`config.mk`:
```
export PLATFORM = ihp-sg13g2
export DESIGN_NAME = uart_packet_sender
export DESIGN_NICKNAME = d
export VERILOG_FILES = /design/src/rtl/uart_packet_sender_pkg.sv /design/src/rtl/uart_packet_sender_byte_tx.sv /design/src/rtl/uart_packet_sender.sv
export SDC_FILE = /design/constraint.sdc
export NUM_CORES = 1
export LEC_CHECK = 0
export BUFFER_PORTS_ARGS = -buffer_cell sg13g2_buf_2
export CAP_MARGIN = 20
export CORE_MARGIN = 30
export CORE_UTILIZATION = 58
export DETAILED_ROUTE_END_ITERATION = 6
export PLACE_DENSITY = 0.81
export SLEW_MARGIN = 15
export SYNTH_ARGS = -nofsm -noshare
export SYNTH_HDL_FRONTEND = slang
export SYNTH_HIERARCHICAL = 1
export SYNTH_SLANG_ARGS = --single-unit
export TNS_END_PERCENT = 30
```
`constraint.sdc`:
```
create_clock -name clk -period 1.6 [get_ports clk]
set_input_delay 0.16 -clock clk [delete_from_list [all_inputs] [get_ports clk]]
set_output_delay 0.16 -clock clk [all_outputs]
set_load 0.1 [all_outputs]
```
`src/rtl/uart_packet_sender_pkg.sv`:
```
// Shared types and constants for the framed telemetry UART transmitter.
package uart_pkt_pkg;

    typedef enum logic [2:0] {
        IDLE,
        LOAD,
        SEND,
        WAIT,
        DONE
    } state_t;

    localparam logic [7:0] DEFAULT_SYNC_BYTE = 8'hA5;

    // Sync byte, timestamp bytes, flag byte, checksum byte.
    function automatic int n_bytes(input int time_w);
        return time_w / 8 + 3;
    endfunction

endpackage

```
`src/rtl/uart_packet_sender_byte_tx.sv`:
```
// 8N1 byte serializer: start bit, eight data bits LSB first, stop bit.
module uart_byte_tx #(
    parameter int CLKS_PER_BIT = 868
) (
    input  logic       clk,
    input  logic       reset_n,
    input  logic [7:0] data,
    input  logic       send,
    output logic       tx,
    output logic       ready
);
    localparam int BAUD_W = (CLKS_PER_BIT > 1) ? $clog2(CLKS_PER_BIT) : 1;
    localparam logic [BAUD_W-1:0] BAUD_LAST = BAUD_W'(CLKS_PER_BIT - 1);

    logic              active_reg;
    logic [BAUD_W-1:0] baud_cnt_reg;
    logic [3:0]        bit_cnt_reg;
    logic [9:0]        shift_reg;
    logic              last_tick;

    assign last_tick = (baud_cnt_reg == BAUD_LAST);
    // Ready already on the final stop-bit cycle so a following byte can be
    // accepted without an extra idle bit.
    assign ready = !active_reg || (last_tick && bit_cnt_reg == 4'd9);
    assign tx    = shift_reg[0];

    always_ff @(posedge clk or negedge reset_n) begin
        if (!reset_n) begin
            active_reg   <= 1'b0;
            baud_cnt_reg <= '0;
            bit_cnt_reg  <= '0;
            shift_reg    <= '1;
        end else if (ready && send) begin
            active_reg   <= 1'b1;
            baud_cnt_reg <= '0;
            bit_cnt_reg  <= '0;
            shift_reg    <= {1'b1, data, 1'b0};
        end else if (active_reg) begin
            if (last_tick) begin
                baud_cnt_reg <= '0;
                if (bit_cnt_reg == 4'd9) begin
                    active_reg <= 1'b0;
                end else begin
                    bit_cnt_reg <= bit_cnt_reg + 4'd1;
                    shift_reg   <= {1'b1, shift_reg[9:1]};
                end
            end else begin
                baud_cnt_reg <= baud_cnt_reg + 1'b1;
            end
        end
    end

endmodule

```
`src/rtl/uart_packet_sender.sv`:
```
// Event-triggered telemetry packet sender: snapshots timestamp and channel
// flags and sends them as a sync-framed, XOR-checksummed UART packet.
module uart_packet_sender
    import uart_pkt_pkg::*;
#(
    parameter int         CLKS_PER_BIT = 868,
    parameter int         TIME_W       = 32,
    parameter int         NUM_CH       = 4,
    parameter logic [7:0] SYNC_BYTE    = DEFAULT_SYNC_BYTE
) (
    input  logic              clk,
    input  logic              reset_n,
    input  logic [TIME_W-1:0] time_value,
    input  logic [NUM_CH-1:0] ch_in,
    input  logic              mode,
    input  logic              start,
    output logic              tx,
    output logic              busy,
    output logic              pkt_done,
    output logic              overrun
);
    localparam int N_BYTES    = n_bytes(TIME_W);
    localparam int TIME_BYTES = TIME_W / 8;
    localparam int IDX_W      = $clog2(N_BYTES);
    localparam logic [IDX_W-1:0] LAST_IDX = IDX_W'(N_BYTES - 1);
    localparam logic [IDX_W-1:0] FLAG_IDX = IDX_W'(TIME_BYTES + 1);

    state_t            state_reg, state_next;
    logic [NUM_CH-1:0] ch_meta_reg, ch_s_reg, ch_d_reg;
    logic [TIME_W-1:0] snap_time_reg;
    logic [NUM_CH-1:0] snap_ch_reg;
    logic [IDX_W-1:0]  byte_idx_reg;
    logic [7:0]        csum_reg;
    logic [7:0]        byte_reg;
    logic              overrun_reg;
    logic              trig;
    logic              ser_send;
    logic              ser_ready;
    logic [7:0]        sel_byte;
    logic [7:0]        flag_byte;
    logic [7:0]        time_bytes [TIME_BYTES];

    always_ff @(posedge clk or negedge reset_n) begin
        if (!reset_n) begin
            ch_meta_reg <= '0;
            ch_s_reg    <= '0;
            ch_d_reg    <= '0;
        end else begin
            ch_meta_reg <= ch_in;
            ch_s_reg    <= ch_meta_reg;
            ch_d_reg    <= ch_s_reg;
        end
    end

    assign trig = mode ? (ch_s_reg != ch_d_reg) : start;

    // Timestamp bytes, most significant first.
    generate
        for (genvar gi = 0; gi < TIME_BYTES; gi++) begin : g_time_byte
            assign time_bytes[gi] = snap_time_reg[TIME_W-1-8*gi -: 8];
        end
    endgenerate

    always_comb begin
        flag_byte = '0;
        flag_byte[NUM_CH-1:0] = snap_ch_reg;
        sel_byte = csum_reg;
        if (byte_idx_reg == '0) begin
            sel_byte = SYNC_BYTE;
        end else if (byte_idx_reg == FLAG_IDX) begin
            sel_byte = flag_byte;
        end
        for (int i = 0; i < TIME_BYTES; i++) begin
            if (byte_idx_reg == IDX_W'(i + 1)) sel_byte = time_bytes[i];
        end
    end

    always_ff @(posedge clk or negedge reset_n) begin
        if (!reset_n) state_reg <= IDLE;
        else          state_reg <= state_next;
    end

    always_comb begin
        state_next = state_reg;
        unique case (state_reg)
            IDLE:    if (trig) state_next = LOAD;
            LOAD:    state_next = SEND;
            SEND:    if (ser_ready) state_next = WAIT;
            WAIT:    if (ser_ready) state_next = (byte_idx_reg < LAST_IDX) ? LOAD : DONE;
            DONE:    state_next = IDLE;
            default: state_next = IDLE;
        endcase
    end

    always_comb begin
        busy     = (state_reg != IDLE);
        pkt_done = (state_reg == DONE);
        ser_send = (state_reg == SEND);
    end

    always_ff @(posedge clk or negedge reset_n) begin
        if (!reset_n) begin
            snap_time_reg <= '0;
            snap_ch_reg   <= '0;
            byte_idx_reg  <= '0;
            csum_reg      <= '0;
            byte_reg      <= '0;
            overrun_reg   <= 1'b0;
        end else begin
            // DONE counts as busy, so a trigger there is dropped too.
            overrun_reg <= trig && (state_reg != IDLE);
            unique case (state_reg)
                IDLE: begin
                    if (trig) begin
                        snap_time_reg <= time_value;
                        snap_ch_reg   <= ch_s_reg;
                        byte_idx_reg  <= '0;
                        csum_reg      <= '0;
                    end
                end
                LOAD: begin
                    byte_reg <= sel_byte;
                    csum_reg <= csum_reg ^ sel_byte;
                end
                WAIT: begin
                    if (ser_ready && byte_idx_reg < LAST_IDX) byte_idx_reg <= byte_idx_reg + 1'b1;
                end
                default: ;
            endcase
        end
    end

    assign overrun = overrun_reg;

    uart_byte_tx #(
        .CLKS_PER_BIT(CLKS_PER_BIT)
    ) u_byte_tx (
        .clk     (clk),
        .reset_n (reset_n),
        .data    (byte_reg),
        .send    (ser_send),
        .tx      (tx),
        .ready   (ser_ready)
    );

endmodule

```
# Word-level counts from Yosys, hierarchy flattened
# Cells that the tools add are included.
# word_totals
ff_bits	96
in_bits	40
out_inout_bits	4
word_cells	86
# op_classes
addsub	3
n_lt_le_gt_ge	1
eq_ne	17
mux	32
n_bitwise	1
reduce_logical	18
# ops
operator	n
$mux 10	7
$mux 8	7
$mux 3	6
$mux 4	4
$pmux 8 s2	1
$eq 3x2->1 const B	4
$pmux 3 s4	1
$add 10x1->10 const B	1
$eq 10x10->1 const B	1
$eq 3x3->1 const B	3
$reduce_and 3->1	3
$ne 2x2->1 const B	4
$reduce_bool 2->1	4
$xor 8x8->8	1
$eq 3x1->1 const B	2
$logic_not 3->1	2
$pmux 3 s2	1
$mux 1	5
$add 4x1->4 const B	1
$eq 4x4->1 const B	1
$logic_and 1x1->1	4
$ne 4x4->1	1
$reduce_and 2->1	2
$add 3x1->3 const B	1
other kinds (5)	5

# Logic depth before layout (Yosys ltp)
# Gate-level depths: netlist (run 1).
# depth
depth_word	9
mapped_depth	9
ltp_nobuf	7

# By module
# Netlist (run 1), hierarchy kept.
# by_module_without_submodules
mod	instances	cells_per_inst	area_each_um2	seq_area_each_um2
uart_packet_sender	1	271	5749.7	3478.2
uart_byte_tx	1	136	2262.5	1175.7

# Worst setup path before layout (run 1)
# Ideal clock, no wire load.
# synth_path
kind	reg2reg
startpoint	register u_byte_tx.baud_cnt_reg[5]
endpoint	register byte_idx_reg[0]
setup_ns	0.122
arrival_time_ns	1.177
t_required_ns	1.478
path_slack_ns	0.301
path_stages_with_launch	10
n_path_buf	2
path_cell_list	dfrbpq_1 > and4_1 > nand4_1 > buf_4 > o21ai_1 > buf_4 > and3_1 > and2_1 > nor2_1 > mux2_1
# synth_between
elab_chain_cells	6
# synth_lines
element	line_no	rtl
from (decl)	uart_packet_sender_byte_tx.sv:16	logic [BAUD_W-1:0] baud_cnt_reg;
from (signal assigned)	uart_packet_sender_byte_tx.sv:48	baud_cnt_reg <= baud_cnt_reg + 1'b1;
$eq 10x10->1	uart_packet_sender_byte_tx.sv:21	assign last_tick = (baud_cnt_reg == BAUD_LAST);
$logic_and 1x1->1	uart_packet_sender_byte_tx.sv:24	assign ready = !active_reg || (last_tick && bit_cnt_reg == 4'd9);
$logic_or 1x1->1	uart_packet_sender_byte_tx.sv:24	
via ser_ready	uart_packet_sender.sv:38	logic ser_ready;
$logic_and 1x1->1	uart_packet_sender.sv:126	if (ser_ready && byte_idx_reg < LAST_IDX) byte_idx_reg <= byte_idx_reg + 1'b1;
$ne 2x2->1 (no line)	-	
$reduce_and 3->1 (no line)	-	
to (signal assigned)	uart_packet_sender.sv:126	
to (decl)	uart_packet_sender.sv:32	logic [IDX_W-1:0] byte_idx_reg;
# The timed path passes the listed nets, and every way through them passes these cells.
# A chain may end at the register's enable or synchronous reset.

# Final worst setup path (run 1)
# layout_path
startpoint	register u_byte_tx.baud_cnt_reg[3]
endpoint	register u_byte_tx.shift_reg[5]
# layout_between
elab_chain_cells	6
# layout_lines
element	line_no	rtl
$eq 10x10->1 *	uart_packet_sender_byte_tx.sv:21	
$logic_and 1x1->1 *	uart_packet_sender_byte_tx.sv:24	
$logic_or 1x1->1 *	uart_packet_sender_byte_tx.sv:24	
via ser_ready	uart_packet_sender.sv:38	
$logic_and 1x1->1 *	uart_packet_sender_byte_tx.sv:33	end else if (ready && send) begin
$ne 2x1->1 (no line) or $reduce_bool 2->1 (tied branches)	-	
$reduce_and 3->1 (no line)	-	
to (signal assigned)	uart_packet_sender_byte_tx.sv:37	shift_reg <= {1'b1, data, 1'b0};
to (signal assigned)	uart_packet_sender_byte_tx.sv:45	shift_reg <= {1'b1, shift_reg[9:1]};
to (decl)	uart_packet_sender_byte_tx.sv:18	logic [9:0] shift_reg;
# Mark *: on every way through the listed nets, which the timed path passes. The rest lies on a longest branch.

==> results.py, run 1 <==
metrics = {
    "status": {
        "status": "finished with violations",
        "violations": "fanout limit",
    },
    "cts": {
        "numCtsBuffers": 17,
        "cts.clk_slew.worst_paths_ns": 0.03,
        "cts_sinks": 95,
        "cts_buffer_depth": 2,
        "tritoncts": "built",
        "worstSkewPairLatency_ns": 0.33,
        "cts-root-buf": "buf_4",
        "cts-resized-gates": 0,
        "htreeDepth": 4,
    },
    "critical_path": {
        "cp-start-kind": "flip-flop",
        "required_ns": 1.81,
        "worstSetupEndpointType": "flip-flop",
        "cp_max_fo": 7,
        "cp_data_arrival_time_ns": 1.61,
        "path_class": "flip-flop to flip-flop",
    },
    "floorplan": {
        "core-area_sq_mm": 0.0137,
        "taps": 0,
        "fp.dieW_microns": 178,
        "die_h_microns": 178,
        "start_util_pct": 58.4,
        "die_area_sq_mm": 0.0315,
        "num_io_pins": 44,
        "rows": 31,
    },
    "sta": {
        "drv_fanout": 1,
        "maxSlewViolCount": 0,
        "maxSlewHeadroom_pct": 89.8,
        "clock_skew_ns": 0.00468,
        "fmax_mhz": 713,
        "rsz0062_at_grt": "false",
        "report.final.hold_viol_count": 0,
        "post-route-period-util_pct": 87.7,
        "layout_min_cycle_time_ns": 1.40,
        "hold-worst-slack_ns": 0.0138,
        "finalSetupTns_ns": 0,
        "finalSetupViolations": 0,
        "tightest_slew_ns": 0.255,
    },
    "drt": {
        "detail_route.first_pass.iterations": 4,
        "wl_microns": 13000,
        "vias_per_cell": 6.10,
        "ant_nets": 0,
        "drc": 0,
        "wl_metal4_microns": 419,
        "vias": 3194,
        "wl_per_cell_microns": 24.9,
        "wl_metal3_microns": 5480,
        "wl_metal2_microns": 7130,
        "drt_iter0_drc": 183,
        "top_layer": "Metal4",
    },
    "global_route": {
        "grt_pass1_vias": 3231,
        "gr-total-overflow": 0,
        "grt_use_total_pct": 5.56,
        "grt_max_degree": 17,
        "grt_pass1_wl_microns": 20200,
        "antenna_found_initial": 0,
    },
    "finish": {
        "nets": 565,
        "largest_reg_flops": 32,
        "final_cell_area_sq_mm": 0.00934,
        "drive_gt1_share_pct": 13.7,
        "area_growth_pct": 16.6,
        "final_util_pct": 68.1,
        "num_antenna_cells": 0,
    },
    "yosys": {
        "syn_area_sq_mm": 0.00801,
        "yosysTopAreaCellShare_pct": 58.1,
        "synth.avg_cell_area_sq_um": 19.7,
        "synth_common_cells": "dfrbpq_1, mux2_1, nor2_1, o21ai_1, inv_1",
        "synth_cells": 407,
        "synth_most_common_cell": "dfrbpq_1",
        "synth_fp_nets": 447,
        "ys.warnings.count": 4,
        "ys_ff_latch": 95,
        "synthTopCellsByArea": "dfrbpq_1, mux2_1, o21ai_1",
        "synth_cell_type_count": 35,
        "synth_top_area_cell": "dfrbpq_1",
        "yosysSeqAreaShare_pct": 58.1,
        "synth_flop_cell": "dfrbpq_1",
    },
    "placed_design": {
        "io_buffers": 43,
        "gp_congestion": 0.505,
        "dp.final_hpwl_microns": 9860,
        "placed_area_sq_mm": 0.00854,
    },
    "power_and_ir_drop": {
        "p_leak_nw": 338,
        "vdd_drop_max_v": 0.00758,
        "powerDensity_mw_per_mm2": 486,
    },
    "hold_path": {
        "min_path_type": "primary input to flip-flop",
    },
    "run": {
        "max_cap_viol_count": 0,
    },
}
## worst max-delay path, stage by stage (launching register included)
cell,delay [ns]
dfrbpq_1,0.22
nor4_2,0.16
nand4_1,0.20
o21ai_1,0.17
buf_1,0.15
buf_1,0.17
nand3b_1,0.14
nand3_1,0.07
## placed cells by master, fill, tap and decap left out, types with 2 or more instances in the layout
| master | n |
|---|---|
| nand2b_1 | 16 |
| inv_1 | 29 |
| nor4_2 | 2 |
| buf_8 | 16 |
| xnor2_1 | 6 |
| nor3_1 | 8 |
| a21o_1 | 9 |
| nor2b_1 | 15 |
| buf_2 | 46 |
| nand3b_1 | 11 |
| a221oi_1 | 9 |
| dlygate4sd3_1 | 25 |
| nor2_1 | 29 |
| a21oi_1 | 22 |
| dfrbpq_1 | 95 |
| xor2_1 | 5 |
| o21ai_1 | 29 |
| nand3_1 | 10 |
| nand2_1 | 23 |
| and3_1 | 3 |
| and2_1 | 6 |
| a22oi_1 | 5 |
| nand4_1 | 3 |
| buf_1 | 47 |
| or4_1 | 2 |
| mux2_1 | 43 |
## what timing repair did
action / CTS / global route
hold buffers: 10 / 15
setup buffers: 0 / 0
hold endpoints to repair: 10 / 15
## cells by family (layout without fill, tap and decap cells)
kind of cell / Yosys count / count (layout) / share of synthesized area [%]
buffers and inverters: 47 / 164 / 4.82
DFF: 95 / 95 / 58.1
AOI/OAI and AO/OA: 75 / 75 / 9.69
and+or+nand+nor: 136 / 136 / 15.7
xor gates and xnor gates: 11 / 11 / 1.99
muxes: 43 / 43 / 9.74
## per-stage QoR
| stage | instances | setup slack, ns | power (mW) |
|---|---|---|---|
| final | 524 | 0.197 | 4.54 |
| after CTS | 509 | 0.209 | 4.55 |
| after global routing | 524 | 0.0861 | 4.65 |
| after global placement | 481 | 0.310 | 3.23 |
| after detailed placement | 481 | 0.223 | 3.23 |
| after floorplan | 407 | 0.301 | 3.16 |
## power breakdown
group | internal, mW | total, mW | switching [mW]
Combinational | 0.0696 | 0.127 | 0.0574
Sequential | 3.11 | 3.11 | 0.00446
Clock | 0.756 | 1.30 | 0.545
Total | 3.93 | 4.54 | 0.607
## area by class of cell
cell class,count,area (sq um)
Multi-Input combinational cell,265,2970
Timing Repair Buffer,118,1170
Clock buffer,17,392
Inverter,28,152
Sequential cell,95,4650
Clock inverter,1,5.44
Fill cell,617,4380
## layer usage
layer | GRT usage, % | vias to the layer above
Metal5 | 0 | -
Metal4 | 0 | 0
Metal3 | 8.79 | 66
Metal2 | 14.0 | 1412
Metal1 | - | 1716
## worst paths after layout
check	start	to	slack, ns	depth (start not counted)
setup / recovery	u_byte_tx/baud_cnt_reg[3]$_DFFE_PN0P_	u_byte_tx/shift_reg[5]$_DFFE_PN1P_	0.20	7
setup reg to reg	u_byte_tx/baud_cnt_reg[3]$_DFFE_PN0P_	u_byte_tx/shift_reg[5]$_DFFE_PN1P_	0.20	7
hold / removal	time_value[22]	snap_time_reg[22]$_DFFE_PN0P_	0.01	2
max in group asynchronous	reset_n	u_byte_tx/baud_cnt_reg[0]$_DFFE_PN0P_	1.03	3
hold reg to reg	ch_meta_reg[3]$_DFF_PN0_	ch_s_reg[3]$_DFF_PN0_	0.19	0
min in group asynchronous	reset_n	snap_time_reg[17]$_DFFE_PN0P_	0.06	1
Power figures use the tool's default switching activity.
==> run 2, diff against run 1 <==
RECOVER_POWER = 25   (was unset)
==> run 2 against run 1 <==
  * The run still ends with fanout limit unresolved
  * Total power hardly changed
  * Global-route usage unchanged
  * Cell count is the same
  * Fmax is essentially flat
  * Critical path type unchanged
  * Largest cell class unchanged
  * Largest power group unchanged
==> results.py, run 2 (same netlist as run 1, synthesis figures left out) <==
metrics = {
    "floorplan": {
        "num_io_pins": 44,
        "fp.dieW_microns": 178,
        "taps": 0,
        "die_h_microns": 178,
        "start_util_pct": 58.4,
        "core-area_sq_mm": 0.0137,
        "rows": 31,
        "die_area_sq_mm": 0.0315,
    },
    "power_and_ir_drop": {
        "powerDensity_mw_per_mm2": 486,
        "p_leak_nw": 338,
        "vdd_drop_max_v": 0.00760,
        "power.total_mw": 4.54,
    },
    "finish": {
        "mostFrequentLayoutCell": "dfrbpq_1",
        "seq_area_sq_mm": 0.00465,
        "layout.cells.non_filler": 524,
        "fillers": 618,
        "final_cell_mix": "dfrbpq_1, buf_1, buf_2",
        "area_growth_pct": 16.6,
        "largest_reg_flops": 32,
        "num_antenna_cells": 0,
        "nets": 565,
        "multiInputGateArea_sq_mm": 0.00297,
        "drive_gt1_share_pct": 13.5,
    },
    "cts": {
        "worstSkewPairLatency_ns": 0.34,
        "cts.clk_slew.worst_paths_ns": 0.03,
        "tritoncts": "built",
        "htreeDepth": 4,
        "cts_sinks": 95,
        "numCtsBuffers": 17,
        "cts-resized-gates": 0,
        "cts_buffer_depth": 2,
        "cts-root-buf": "buf_4",
    },
    "drt": {
        "ant_nets": 0,
        "detail_route.first_pass.iterations": 4,
        "wl_microns": 13000,
        "vias_per_cell": 6.06,
        "drc": 0,
        "wl_metal3_microns": 5470,
        "wl_metal4_microns": 349,
        "drt_iter0_drc": 183,
        "wl_per_cell_microns": 24.9,
        "vias": 3176,
        "wl_metal2_microns": 7220,
    },
    "global_route": {
        "antenna_found_initial": 0,
        "grt_use_total_pct": 5.56,
        "gr-total-overflow": 0,
        "grt_pass1_vias": 3231,
        "grt_pass1_wl_microns": 20200,
        "grt_max_degree": 17,
    },
    "sta": {
        "post-route-period-util_pct": 87.7,
        "hold-worst-slack_ns": 0.0131,
        "layout_min_cycle_time_ns": 1.40,
        "report.final.hold_viol_count": 0,
        "fmax_mhz": 713,
        "fin_ws_ns": 0.197,
        "maxSlewHeadroom_pct": 89.8,
        "finalSetupViolations": 0,
        "maxSlewViolCount": 0,
        "drv_fanout": 1,
        "finalSetupTns_ns": 0,
        "tightest_slew_ns": 0.255,
        "clock_skew_ns": 0.00469,
        "rsz0062_at_grt": "false",
    },
    "critical_path": {
        "cp-start-kind": "flip-flop",
        "cp-startpoint": "u_byte_tx/baud_cnt_reg[3]$_DFFE_PN0P_",
        "cp_max_fo": 7,
        "reg2reg_depth": 7,
        "path_class": "flip-flop to flip-flop",
        "cp_data_arrival_time_ns": 1.61,
        "required_ns": 1.81,
        "worstSetupEndpointType": "flip-flop",
        "reg2reg_from": "u_byte_tx/baud_cnt_reg[3]$_DFFE_PN0P_",
    },
    "placed_design": {
        "io_buffers": 43,
        "placedCellCount": 481,
        "dp.final_hpwl_microns": 9860,
        "dp_slack_ns": 0.223,
        "gp_congestion": 0.505,
    },
    "run": {
        "max_cap_viol_count": 0,
    },
    "hold_path": {
        "hold_path_depth": 2,
        "min_path_type": "primary input to flip-flop",
        "hp-start": "time_value[22]",
    },
    "status": {
        "status": "finished with violations",
        "violations": "fanout limit",
    },
}
## run 2: cell types whose count changed in the layout (fill, tap and decap cells not counted)
cell / delta
buf_1: +1
buf_2: -1
## run 2: cell type report
type | instances | share of cell area (%)
Inverter | 28 | 1.63
Timing Repair Buffer | 118 | 12.5
Sequential cell | 95 | 49.8
Multi-Input combinational cell | 265 | 31.8
Clock inverter | 1 | 0.0583
Clock buffer | 17 | 4.20
## run 2: what timing repair did
| action | 4_1_cts | 5_1_grt |
|---|---|---|
| endpoints found under the hold margin | 10 | 15 |
| setup buffers | 0 | 0 |
| setup endpoints to repair | 0 | 0 |
| hold buffers | 10 | 15 |
## run 2: path summary, 6_finish.rpt
check / slack [ns] / end
min in group asynchronous: 0.14 / snap_time_reg[17]$_DFFE_PN0P_
max reg2reg: 0.20 / u_byte_tx/shift_reg[5]$_DFFE_PN1P_
min: 0.01 / snap_time_reg[22]$_DFFE_PN0P_
min reg2reg: 0.19 / ch_s_reg[3]$_DFF_PN0_
max: 0.20 / u_byte_tx/shift_reg[5]$_DFFE_PN1P_
max in group asynchronous: 0.95 / u_byte_tx/shift_reg[7]$_DFFE_PN1P_
## run 2: metal layers
| metal | up-vias | global-route usage (%) | share of wire, % |
|---|---|---|---|
| Metal4 | 0 | 0 | 2.7 |
| Metal2 | 1399 | 14.0 | 55 |
| Metal1 | 1716 | - | - |
| Metal5 | - | 0 | 0 |
| Metal3 | 61 | 8.79 | 42 |
## run 2: critical path, cell delays in order (launching register included)
cell and delay [ns]:
dfrbpq_1 0.22, nor4_2 0.16, nand4_1 0.20, o21ai_1 0.17
buf_1 0.15, buf_1 0.17, nand3b_1 0.14, nand3_1 0.07
## run 2: where the power goes
group	internal [mW]	total (mW)	switching, mW
clock	0.756	1.30	0.546
combinational	0.0693	0.127	0.0574
sequential	3.11	3.11	0.00446
## run 2: per-stage QoR
| stage | cell area, sq um | utilization [%] |
|---|---|---|
| CTS | 9100 | 66.3 |
| global placement | 8540 | 62.2 |
| finish | 9340 | 68.1 |
| detailed placement | 8540 | 62.2 |
| global route | 9340 | 68.1 |
| floorplan | 8010 | - |
==> run 3, diff against run 2 <==
CORE_UTILIZATION = 60   (was 58)
CTS_BUF_LIST = sg13g2_buf_4   (was unset)
PLACE_DENSITY = 0.84   (was 0.81)
RECOVER_POWER = unset   (was 25)
TNS_END_PERCENT = unset   (was 30)
==> run 3 against run 2 <==
  * Critical path type unchanged
  * First-iteration DRC count increased by 0.55%
  * Utilization decreased by 0.49 points
  * Clock power shrank 34%
  * The flow still finishes with violations (fanout limit)
  * Setup slack gained 0.016 ns
  * Highest routed layer unchanged
  * Largest power group unchanged
  * Register-to-register slack better by 0.02 ns
==> results.py, run 3 (same netlist as run 1, synthesis figures left out) <==
metrics = {
    "finish": {
        "area_growth_pct": 10.2,
        "mostFrequentLayoutCell": "dfrbpq_1",
        "multiInputGateArea_sq_mm": 0.00297,
        "nets": 540,
        "final_cell_mix": "dfrbpq_1, buf_2, mux2_1",
        "largest_reg_flops": 32,
        "drive_gt1_share_pct": 14.6,
        "fillers": 633,
        "seq_area_sq_mm": 0.00465,
        "num_antenna_cells": 0,
    },
    "global_route": {
        "grt_pass1_wl_microns": 20100,
        "grt_use_total_pct": 5.65,
        "antenna_found_initial": 0,
        "grt_pass1_vias": 3218,
        "gr-total-overflow": 0,
        "grt_max_degree": 17,
    },
    "hold_path": {
        "hold_path_depth": 3,
        "hp-start": "time_value[0]",
        "hold_end": "snap_time_reg[0]$_DFFE_PN0P_",
        "min_path_type": "primary input to flip-flop",
    },
    "critical_path": {
        "cp_max_fo": 7,
        "timing.rr.end": "u_byte_tx/shift_reg[4]$_DFFE_PN1P_",
        "reg2reg_from": "u_byte_tx/baud_cnt_reg[5]$_DFFE_PN0P_",
        "path_class": "flip-flop to flip-flop",
        "cp-start-kind": "flip-flop",
        "reg2reg_setup_slack_ns": 0.21,
        "cp_data_arrival_time_ns": 1.55,
        "required_ns": 1.76,
        "worstSetupEndpointType": "flip-flop",
        "reg2reg_depth": 7,
        "cp-startpoint": "u_byte_tx/baud_cnt_reg[5]$_DFFE_PN0P_",
    },
    "sta": {
        "maxSlewViolCount": 0,
        "finalSetupViolations": 0,
        "drv_fanout": 1,
        "fmax_mhz": 721,
        "fin_ws_ns": 0.214,
        "rsz0062_at_grt": "false",
        "layout_min_cycle_time_ns": 1.39,
        "tightest_slew_ns": 0.257,
        "report.final.hold_viol_count": 0,
        "finalSetupTns_ns": 0,
        "clock_skew_ns": 0.00760,
        "maxSlewHeadroom_pct": 89.7,
        "post-route-period-util_pct": 86.7,
    },
    "cts": {
        "cts-hold-fix-buffers": 4,
        "tritoncts": "built",
        "worstSkewPairLatency_ns": 0.29,
        "htreeDepth": 4,
        "cts_sinks": 95,
        "postCtsSetupBuffers": 0,
        "cts.clk_slew.worst_paths_ns": 0.05,
        "cts-root-buf": "buf_4",
        "numCtsBuffers": 17,
        "cts_buffer_depth": 2,
        "cts-resized-gates": 0,
    },
    "floorplan": {
        "rows": 30,
        "fp.dieW_microns": 176,
        "die_area_sq_mm": 0.0308,
        "core-area_sq_mm": 0.0131,
        "start_util_pct": 61.3,
        "die_h_microns": 176,
        "num_io_pins": 44,
        "taps": 0,
    },
    "drt": {
        "wl_microns": 12700,
        "wl_metal3_microns": 5450,
        "ant_nets": 0,
        "wl_metal4_microns": 483,
        "wl_per_cell_microns": 25.4,
        "drc": 0,
        "vias": 3142,
        "drt_iter0_drc": 184,
        "top_layer": "Metal4",
        "wl_metal2_microns": 6730,
        "detail_route.first_pass.iterations": 4,
        "vias_per_cell": 6.30,
    },
    "status": {
        "violations": "fanout limit",
        "status": "finished with violations",
    },
    "power_and_ir_drop": {
        "vdd_drop_max_v": 0.00480,
        "power.total_mw": 4.06,
        "p_leak_nw": 310,
        "powerDensity_mw_per_mm2": 460,
    },
    "run": {
        "max_cap_viol_count": 0,
    },
    "placed_design": {
        "dp.final_hpwl_microns": 9870,
        "dp_slack_ns": 0.254,
        "io_buffers": 43,
        "gp_congestion": 0.511,
    },
}
-- run 3: routing by layer --
layer | global-route usage [%] | vias up
Metal2 | 13.9 | 1392
Metal5 | 0 | -
Metal4 | 0.0865 | 0
Metal3 | 9.16 | 90
Metal1 | - | 1660
-- run 3: critical path, cell delays in order, from the launching register on --
cell      delay, ns
dfrbpq_1       0.26
and4_1         0.17
nand4_1        0.16
o21ai_1        0.17
buf_1          0.15
buf_1          0.16
nand3b_1       0.13
nand3_1        0.07
-- run 3: power by group --
| part | internal [mW] | switching [mW] | total, mW |
|---|---|---|---|
| registers | 3.10 | 0.00445 | 3.10 |
| logic | 0.0413 | 0.0513 | 0.0927 |
| clock network | 0.389 | 0.471 | 0.860 |
-- run 3: area by class of cell --
type	instances	share of cell area [%]
timing repair buffer	93	9.02
clock buffer	17	2.80
inverter	28	1.73
clock inverter	1	0.0617
multi-input combinational	265	33.7
sequential	95	52.7
-- run 3: worst max-delay path by stage --
stage	to	slack (ns)	cells after the start
2_1_floorplan	byte_idx_reg[0]$_DFFE_PN0P_	0.30	9
3_3_place_gp	snap_time_reg[9]$_DFFE_PN0P_	0.29	6
3_5_place_dp	u_byte_tx/baud_cnt_reg[7]$_DFFE_PN0P_	0.25	7
4_1_cts	u_byte_tx/shift_reg[4]$_DFFE_PN1P_	0.21	7
5_1_grt	u_byte_tx/shift_reg[4]$_DFFE_PN1P_	0.1	7
6_report	u_byte_tx/shift_reg[4]$_DFFE_PN1P_	0.21	7
-- run 3: through the flow --
stage	instance area (sq um)	utilization, %	cells	hold WS (ns)
2_1_floorplan	8010	-	407	0.184
3_3_place_gp	8510	65.1	477	0.184
3_5_place_dp	8510	65.1	477	0.184
4_1_cts	8830	67.6	499	0.0133
5_1_grt	8830	67.6	499	0.000208
6_report	8830	67.6	499	0.0288
